--- src/rtl/mskstate_scan_seq_pkg.sv ---
// Shared definitions for the masked-state scan sequencer: FSM encoding and sizing constants.
package mskstate_scan_seq_pkg;

    localparam int NBYTES = 16;
    localparam int BYTE_W = 8;

    typedef enum logic [2:0] {
        IDLE   = 3'd0,
        LOAD   = 3'd1,
        START  = 3'd2,
        RUN    = 3'd3,
        UNLOAD = 3'd4
    } state_e;

endpackage

--- src/rtl/mskstate_beat_cnt.sv ---
// Beat counter: counts enabled beats from 0 to nbytes-1 and wraps, with a synchronous clear.
module mskstate_beat_cnt
    import mskstate_scan_seq_pkg::*;
#(
    parameter int nbytes = NBYTES,
    parameter int CNT_W  = (nbytes > 1) ? $clog2(nbytes) : 1
) (
    input  logic clk,
    input  logic rst,
    input  logic clr_i,
    input  logic en_i,
    output logic wrap_o
);

    localparam logic [CNT_W-1:0] LAST = CNT_W'(nbytes - 1);

    logic [CNT_W-1:0] cnt_q, cnt_d;

    assign wrap_o = (cnt_q == LAST);

    always_comb begin
        cnt_d = cnt_q;
        if (clr_i) begin
            cnt_d = '0;
        end else if (en_i) begin
            cnt_d = wrap_o ? '0 : cnt_q + 1'b1;
        end
    end

    always_ff @(posedge clk) begin
        if (rst) begin
            cnt_q <= '0;
        end else begin
            cnt_q <= cnt_d;
        end
    end

endmodule

--- src/rtl/mskstate_scan_seq.sv ---
// Sequencer that loads masked bytes into a scan chain, runs the round core, and unloads the result.
module mskstate_scan_seq
    import mskstate_scan_seq_pkg::*;
#(
    parameter int d      = 2,
    parameter int nbytes = NBYTES
) (
    input  logic                  clk,
    input  logic                  rst,
    input  logic                  in_valid,
    output logic                  in_ready,
    input  logic [BYTE_W*d-1:0]   in_data,
    output logic                  out_valid,
    input  logic                  out_ready,
    output logic [BYTE_W*d-1:0]   out_data,
    output logic                  chain_scan_en,
    output logic                  chain_en,
    output logic [BYTE_W*d-1:0]   chain_in,
    input  logic [BYTE_W*d-1:0]   chain_tail,
    output logic                  core_start,
    input  logic                  core_en,
    input  logic                  core_done,
    output logic                  busy
);

    state_e state_q, state_d;
    logic   cnt_en;
    logic   cnt_wrap;

    mskstate_beat_cnt #(
        .nbytes (nbytes)
    ) u_beat_cnt (
        .clk    (clk),
        .rst    (rst),
        .clr_i  (state_q == START),
        .en_i   (cnt_en),
        .wrap_o (cnt_wrap)
    );

    // Masked shares only ever travel through wires and muxes; no lane mixing.
    assign out_data = chain_tail;

    always_comb begin
        state_d       = state_q;
        in_ready      = 1'b0;
        out_valid     = 1'b0;
        chain_scan_en = 1'b0;
        chain_en      = 1'b0;
        chain_in      = '0;
        core_start    = 1'b0;
        busy          = 1'b0;
        cnt_en        = 1'b0;
        if (!rst) begin
            busy = (state_q != IDLE);
            case (state_q)
                IDLE, LOAD: begin
                    in_ready = 1'b1;
                    if (in_valid) begin
                        chain_scan_en = 1'b1;
                        chain_en      = 1'b1;
                        chain_in      = in_data;
                        cnt_en        = 1'b1;
                        state_d       = cnt_wrap ? START : LOAD;
                    end
                end
                START: begin
                    core_start = 1'b1;
                    state_d    = RUN;
                end
                RUN: begin
                    chain_en = core_en;
                    if (core_done) begin
                        state_d = UNLOAD;
                    end
                end
                UNLOAD: begin
                    out_valid = 1'b1;
                    if (out_ready) begin
                        chain_scan_en = 1'b1;
                        chain_en      = 1'b1;
                        cnt_en        = 1'b1;
                        if (cnt_wrap) begin
                            state_d = IDLE;
                        end
                    end
                end
                default: state_d = IDLE;
            endcase
        end
    end

    // Reset aborts to IDLE but leaves chain contents alone; the next load overwrites them.
    always_ff @(posedge clk) begin
        if (rst) begin
            state_q <= IDLE;
        end else begin
            state_q <= state_d;
        end
    end

endmodule

--- config.mk ---
export PLATFORM = asap7
export DESIGN_NAME = mskstate_scan_seq
export DESIGN_NICKNAME = d
export VERILOG_FILES = /design/src/rtl/mskstate_scan_seq_pkg.sv /design/src/rtl/mskstate_beat_cnt.sv /design/src/rtl/mskstate_scan_seq.sv
export SDC_FILE = /design/constraint.sdc
export NUM_CORES = 1
export LEC_CHECK = 0
export ABC_AREA = 1
export BUFFER_PORTS_ARGS = -buffer_cell BUFx4_ASAP7_75t_R
export CORE_MARGIN = 1.2
export CORE_UTILIZATION = 40
export CORNER = TC
export DETAILED_ROUTE_END_ITERATION = 16
export PLACE_DENSITY = 0.88
export SYNTH_ARGS = -nofsm -noshare
export SYNTH_HDL_FRONTEND = slang
export SYNTH_SLANG_ARGS = --single-unit
export TNS_END_PERCENT = 100
--- constraint.sdc ---
# times in ps, capacitances in fF
create_clock -name clk -period 360 [get_ports clk]
set_clock_uncertainty 15 [all_clocks]
set_input_delay 72 -clock clk [delete_from_list [all_inputs] [get_ports clk]]
set_output_delay 72 -clock clk [all_outputs]
set_load 3 [all_outputs]
==> flow_summary.ini, run 1 <==
[clocking]
clk_pin_slew_ps = 15
htreeDepth = 1
postCtsHoldBufs = 0
cts_buffers = 3
clock_latency_ps = 37
cts_tree = built
root_buffer = BUFx2
clockBufferDepth = 2
cts_sinks = 7

[final_layout]
fin_cells = 183
nets = 184
drive_above_1_share_pct = 49.0
regArea_um2 = 2.08
utilization_pct = 61.4
fillers = 161
multiInputGateArea_um2 = 7.32
num_antenna_cells = 0
layout_commonest_cell = BUFx4
final_cell_mix = 43 x BUFx4, 16 x AND3x1, 12 x INVx1, 11 x BUFx3
synthToLayoutAreaGrowth_pct = 44.6
final_area_um2 = 16.8

[yosys]
ys_seq_elements = 7
synthTopCellsByArea = DFFHQNx1 18%, BUFx2 13%, AND3x1 12%, AOI21x1 9.0%, OAI21x1 9.0%
syn_inst = 108
yosys.area.top_type = DFFHQNx1
yosysSeqAreaShare_pct = 17.5
syn_area_per_cell_um2 = 0.108
synth_warnings = 1
synth_cell_types = 18
synth_area_um2 = 11.6
synth_fp_nets = 146
synth_top_area_share_pct = 17.5

[placed_design]
dpl_cell_area_um2 = 15.6
gp_congestion = 0.498
dp.cells = 170
dp_hpwl_um = 250
port_buffers = 43

[flow_run]
cap_viol_max_count = 0

[grt]
grt_max_degree = 20
grt.overflow.total = 0
track_usage_pct = 5.66
grt_pass1_wl_um = 434
grt_pass1_vias = 910

[timing]
setup_viol = 0
report.final.slew_viol_count = 0
finalHoldViolCount = 0
maxSlewHeadroom_pct = 63.2
min_period_over_period_pct = 95.2
rsz0062_at_grt = false
min_period_ps = 343
max_freq_mhz = 2920
setup_tns_ps = 0
worstMarginPinSlew_ps = 118

[floorplanning]
rows = 19
die_y_um = 7.79
die-area_um2 = 60.7
die_w_um = 7.79
initial_utilization_pct = 42.4
core_area_um2 = 27.4
pin_count = 76

[critical_path]
end_kind = primary output
critPathRequiredTime_ps = 273
crit_start = state_q[1]
crit-reg2reg-launch = state_q[1]
cp.arrival_ps = 256
path_max_fanout = 5
startpoint_type = flop
path_class = reg2out

[routing]
drtPass1Iterations = 2
ant_nets = 0
drt_iter0_markers = 1
vias_per_cell = 5.49
routedWlPerCell_um = 1.60
wirelength_um = 292
vias = 1004
drc = 0

[worst_hold_path]
hold_path.startpoint = core_done
holdCritPathClass = in2reg

[power_and_ir_drop]
irDropWorstVdd_uv = 1970
power_density_nw_per_um2 = 4260
p_leak_nw = 16.8

[outcome]
outcome = finished, final reports clean
==> cell type report <==
class | count | share of cell area (%)
multi-input cells | 67 | 43.5
repair buffers | 55 | 32.7
flip-flops and latches | 7 | 12.4
well taps | 38 | 6.59
inverters | 12 | 3.12
clock buffers | 4 | 1.73
==> critical path, cell delays in order (launching register included) <==
cell	delay, ps
DFFHQNx2	77
NAND2x2	32
NOR2x2	16
AOI21x1	22
NOR2x2	16
AO21x1	24
BUFx4	29
==> kinds of logic (layout without fill, tap and decap cells) <==
kind of cell | count (synthesis) | count (layout) | share of synthesized area [%]
flip-flops | 7 | 7 | 17.5
buffers and inverters | 34 | 71 | 19.5
AND/OR/NAND/NOR | 43 | 43 | 37.6
XOR/XNOR | 3 | 3 | 4.14
AO/OA/AOI/OAI | 21 | 21 | 21.2
==> flip-flops by register name, indices dropped and copies added, names as in the netlist <==
signal,cells
state_q,3
u_beat_cnt.cnt_q,4
==> path summary, 6_finish.rpt <==
path	slack (ps)	to	depth (start not counted)
hold reg to reg	61	u_beat_cnt.cnt_q[3]	3
hold / removal	52	state_q[2]	3
setup / recovery	17	chain_en	6
setup reg to reg	110	u_beat_cnt.cnt_q[0]	8
==> power breakdown <==
part | internal, W | switching, W | leakage [nW]
sequential | 0.0000238 | 0.000000672 | 1.71
clock | 0.0000112 | 0.00000865 | 0.273
combinational | 0.0000150 | 0.0000124 | 14.8
==> stage by stage <==
stage / hold slack (ps) / setup WS, ps / power [W]
2_1_floorplan: 57.0 / 46.9 / 0.0000440
3_3_place_gp: 58.5 / 43.7 / 0.0000506
3_5_place_dp: 62.1 / 38.7 / 0.0000509
4_1_cts: 52.4 / 1.38 / 0.0000702
5_1_grt: 52.0 / 7.08 / 0.0000745
6_report: 52.3 / 17.4 / 0.0000717
==> synth_stat cells <==
cell type and count:
BUFx2 20, AND3x1 16, INVx1 12, AOI21x1 9, NAND2x1 9, OAI21x1 9, DFFHQNx1 7, NOR2x1 7
NAND3x1 5, XOR2x2 3, AND2x2 2, BUFx6f 2, NOR2x2 2, AO21x1 1, AOI211x1 1, NAND2x2 1
NOR3x1 1, OA21x2 1
==> what timing repair did <==
| action | 4_1_cts | 5_1_grt |
|---|---|---|
| gates resized for setup | 2 | 1 |
| hold endpoints to repair | 0 | 0 |
| endpoints found under the setup margin | 1 | 1 |
| setup buffers | 0 | 9 |
| pin swaps | 0 | 1 |
==> layer usage <==
layer  wire (um)  global-route usage [%]
M7             0                       0
M6             0                   0.106
M5            15                    2.64
M4            51                    3.82
M3           122                    10.2
M2           102                    11.2
Note: power is estimated with default switching activity, not from simulation.
==> inputs of run 2 (changes only) <==
- RECOVER_POWER: unset -> 50
==> flow_summary.ini, run 2 (synthesis gave the netlist of run 1 again) <==
[placed_design]
dp_hpwl_um = 250
dp_worst_setup_slack_ps = 38.7
gp_congestion = 0.498
port_buffers = 43
dp.cells = 170

[critical_path]
slowest_delay_ps = 77
crit_path_frequent_cell = NOR2x2
path_max_fanout = 5
startpoint_type = flop
critPathRequiredTime_ps = 273
cp.arrival_ps = 260
end_kind = primary output
path_class = reg2out
cp_slowest_cell = DFFHQNx1
cp_cell_sequence = NAND2x2, NOR2x2, AOI21x1, NOR2x2, AO21x1, BUFx4
crit_family = flip-flops
path_buf_inv = 1

[routing]
drtPass1Iterations = 2
vias = 1004
wirelength_um = 292
ant_nets = 0
drc = 0
vias_per_cell = 5.49
routedWlPerCell_um = 1.60
drt_iter0_markers = 1

[worst_hold_path]
holdCritPathClass = in2reg

[timing]
setup_viol = 0
min_period_over_period_pct = 96.3
max_freq_mhz = 2880
maxSlewHeadroom_pct = 63.2
setup_tns_ps = 0
finalHoldViolCount = 0
rsz0062_at_grt = false
min_period_ps = 347
worstMarginPinSlew_ps = 118
fin_ws_ps = 13.4
report.final.slew_viol_count = 0

[power_and_ir_drop]
power_density_nw_per_um2 = 4270
p_leak_nw = 16.7
irDropWorstVdd_uv = 1970

[grt]
grt_max_degree = 20
grt_pass1_vias = 910
grt.overflow.total = 0
track_usage_pct = 5.66
grt_pass1_wl_um = 434

[floorplanning]
initial_utilization_pct = 42.4
die_w_um = 7.79
pin_count = 76
core_area_um2 = 27.4
die_y_um = 7.79
die-area_um2 = 60.7
rows = 19

[clocking]
root_buffer = BUFx2
htreeDepth = 1
clk_pin_slew_ps = 15
cts_buffers = 3
clock_latency_ps = 37
cts_sinks = 7
cts_tree = built
clockBufferDepth = 2

[final_layout]
layout_commonest_cell = BUFx4
drive_above_1_share_pct = 48.3
num_antenna_cells = 0
top_regs = u_beat_cnt.cnt_q (4), state_q (3)
largest_register_ffs = 4
final_cell_mix = 43 x BUFx4, 16 x AND3x1, 12 x INVx1, 11 x BUFx3
nets = 184
synthToLayoutAreaGrowth_pct = 44.5
fin_cells = 183
regMostFlops = u_beat_cnt.cnt_q

[outcome]
outcome = finished, final reports clean

[flow_run]
cap_viol_max_count = 0
run 2: repair_timing:
item	CTS	global route
endpoints found under the setup margin	1	1
pin swaps	0	1
hold buffers	0	0
setup buffers	0	9
resized for setup	2	1
hold endpoints to repair	0	0
run 2: final timing paths:
| check | endpoint | from | depth (start not counted) | slack (ps) |
|---|---|---|---|---|
| worst min-delay path | state_q[2] | core_done | 3 | 54 |
| worst max-delay path | chain_en | state_q[2] | 6 | 13 |
| worst min register to register | u_beat_cnt.cnt_q[3] | u_beat_cnt.cnt_q[3] | 3 | 61 |
| worst max register to register | u_beat_cnt.cnt_q[0] | state_q[2] | 8 | 106 |
run 2: metrics by stage:
step / cell area [um^2] / power (W) / util [%] / hold slack, ps
final: 16.8 / 0.0000717 / 61.3 / 53.9
after floorplan: 11.6 / 0.0000440 / - / 57.0
after global routing: 16.8 / 0.0000745 / 61.3 / 53.6
after detailed placement: 15.6 / 0.0000509 / 57.0 / 62.1
after CTS: 16.0 / 0.0000702 / 58.2 / 52.4
after global placement: 15.6 / 0.0000506 / 57.0 / 58.5
run 2: layout make-up:
| class | instances | area, um^2 |
|---|---|---|
| Inverter | 12 | 0.525 |
| Sequential cell | 7 | 2.07 |
| Multi-Input combinational cell | 67 | 7.32 |
| Timing Repair Buffer | 55 | 5.50 |
| Fill cell | 162 | 10.6 |
| Clock buffer | 4 | 0.292 |
| Tap cell | 38 | 1.11 |
run 2: power by group:
part	switching, W	leakage [nW]	internal (W)	total, W
combinational	0.0000124	14.8	0.0000150	0.0000274
clock	0.00000865	0.273	0.0000112	0.0000198
sequential	0.000000672	1.65	0.0000238	0.0000245
run 2: worst register-to-register path, delay by kind of cell, from the launching register on:
family	cells	stage delay, ps
simple gates	4	79
flops	1	77
buf+inv	2	41
compound gates	2	35
run 2: routing by layer:
metal	vias up	routed length (um)	global-route usage (%)
M1	407	-	-
M2	491	102	11.2
M3	67	122	10.2
M4	37	51	3.82
M5	2	15	2.64
M6	0	0	0.106
M7	-	0	0
==> inputs of run 3 (changes only) <==
==> constraint.sdc (replaced) <==
# times in ps, capacitances in fF
create_clock -name clk -period 360 [get_ports clk]
set_clock_uncertainty 15 [all_clocks]
set_input_delay 18 -clock clk [delete_from_list [all_inputs] [get_ports clk]]
set_output_delay 18 -clock clk [all_outputs]
set_load 3 [all_outputs]
==> flow_summary.ini, run 3 (synthesis gave the netlist of run 1 again) <==
[outcome]
outcome = finished, final reports clean

[timing]
maxSlewHeadroom_pct = 62.6
worstMarginPinSlew_ps = 120
hold_ws_ps = 0.447
max_freq_mhz = 3030
finalHoldViolCount = 0
rsz0062_at_grt = false
min_period_ps = 330
setup_viol = 0
setup_tns_ps = 0
report.final.slew_viol_count = 0
min_period_over_period_pct = 91.7

[routing]
drc = 0
route.m4.wl_um = 53
drtPass1Iterations = 2
ant_nets = 0
routedWlPerCell_um = 1.60
vias_per_cell = 5.36
wirelength_um = 276
drt_iter0_markers = 13
wl_m3_um = 107
wl_m2_um = 100
vias = 927

[grt]
grt_max_degree = 20
track_usage_pct = 5.85
grt_pass1_vias = 921
grt_pass1_wl_um = 451
grt.overflow.total = 0

[floorplanning]
die-area_um2 = 60.7
initial_utilization_pct = 42.4
die_y_um = 7.79
pin_count = 76
core_area_um2 = 27.4
die_w_um = 7.79
rows = 19

[final_layout]
fin_cells = 173
synthToLayoutAreaGrowth_pct = 36.1
regMostFlops = u_beat_cnt.cnt_q
nets = 174
drive_above_1_share_pct = 43.0
num_antenna_cells = 0
layout_commonest_cell = BUFx4
regArea_um2 = 2.04
final_area_um2 = 15.8
fillers = 147
top_regs = u_beat_cnt.cnt_q (4), state_q (3)
largest_register_ffs = 4
final_cell_mix = 43 x BUFx4, 16 x AND3x1, 12 x INVx1
multiInputGateArea_um2 = 7.32

[clocking]
cts_buffers = 3
postCtsHoldBufs = 1
cts_sinks = 7
clockBufferDepth = 2
root_buffer = BUFx2
clk_pin_slew_ps = 15
cts_setup_buffers = 0
clock_latency_ps = 37
cts_tree = built
htreeDepth = 1
cts_resized = 0

[critical_path]
slowest_delay_ps = 76
path_max_fanout = 6
cp_cell_sequence = NAND2x2, NOR2x2, AOI21x1, NOR2x2, AO21x1, BUFx4
path_buf_inv = 1
cp_slowest_cell = DFFHQNx1
cp.arrival_ps = 297
path_class = reg2out
critPathRequiredTime_ps = 327
startpoint_type = flop
crit_path_frequent_cell = NOR2x2
end_kind = primary output
crit_family = simple AND/OR/NAND/NOR gates

[placed_design]
dp.cells = 168
dp_hpwl_um = 248
port_buffers = 43
gp_congestion = 0.490
dpl_cell_area_um2 = 15.5

[power_and_ir_drop]
power_density_nw_per_um2 = 4380
p_comb_share_pct = 36.0
p_switching_w = 0.0000212
internal_power_w = 0.0000482
p_leak_nw = 15.0
clockPowerShare_pct = 28.5
seqPwrFrac_pct = 35.6
switching_share_pct = 30.6
irDropWorstVdd_uv = 1970

[worst_hold_path]
holdCritPathClass = in2reg

[flow_run]
cap_viol_max_count = 0
run 3: path summary, 6_finish.rpt:
check                      start             endpoint  slack [ps]  cells after the start
max                   state_q[2]             chain_en          30                      6
min                    core_done           state_q[2]         0.4                      3
max reg2reg           state_q[2]  u_beat_cnt.cnt_q[1]         104                      6
min reg2reg  u_beat_cnt.cnt_q[1]  u_beat_cnt.cnt_q[1]          60                      3
run 3: power by group through the flow:
stage          registers [W]  clock network [W]  logic [W]
2_1_floorplan      0.0000249                  0  0.0000191
3_3_place_gp       0.0000253                  0  0.0000247
3_5_place_dp       0.0000254                  0  0.0000250
4_1_cts            0.0000247          0.0000199  0.0000252
5_1_grt            0.0000247          0.0000209  0.0000262
6_report           0.0000247          0.0000198  0.0000250
run 3: cell type report:
type	instances	area share (%)
Clock buffer	4	1.84
Inverter	12	3.31
Multi-Input combinational cell	67	46.2
Sequential cell	7	12.9
Tap cell	38	7.00
Timing Repair Buffer	45	28.7
run 3: through the flow:
step | total power [W] | setup slack [ps] | utilization (%)
after floorplan | 0.0000440 | 101 | -
after global placement | 0.0000501 | 77.0 | 56.4
after detailed placement | 0.0000504 | 71.1 | 56.4
after CTS | 0.0000698 | 28.4 | 57.7
after global routing | 0.0000718 | 16.0 | 57.7
final | 0.0000694 | 29.9 | 57.7
run 3: per-layer routing:
metal,track usage [%],up-vias
M6,0.106,0
M7,0,-
M4,4.31,32
M3,10.2,72
M5,2.78,2
M1,-,387
M2,11.7,434
run 3: worst reg2reg max path, stage by stage, from the launching register on:
cell and delay, ps:
DFFHQNx1 76, NAND2x2 40, NOR2x2 19, AOI21x1 36, NOR2x2 32, NAND2x1 20
AOI21x1 12
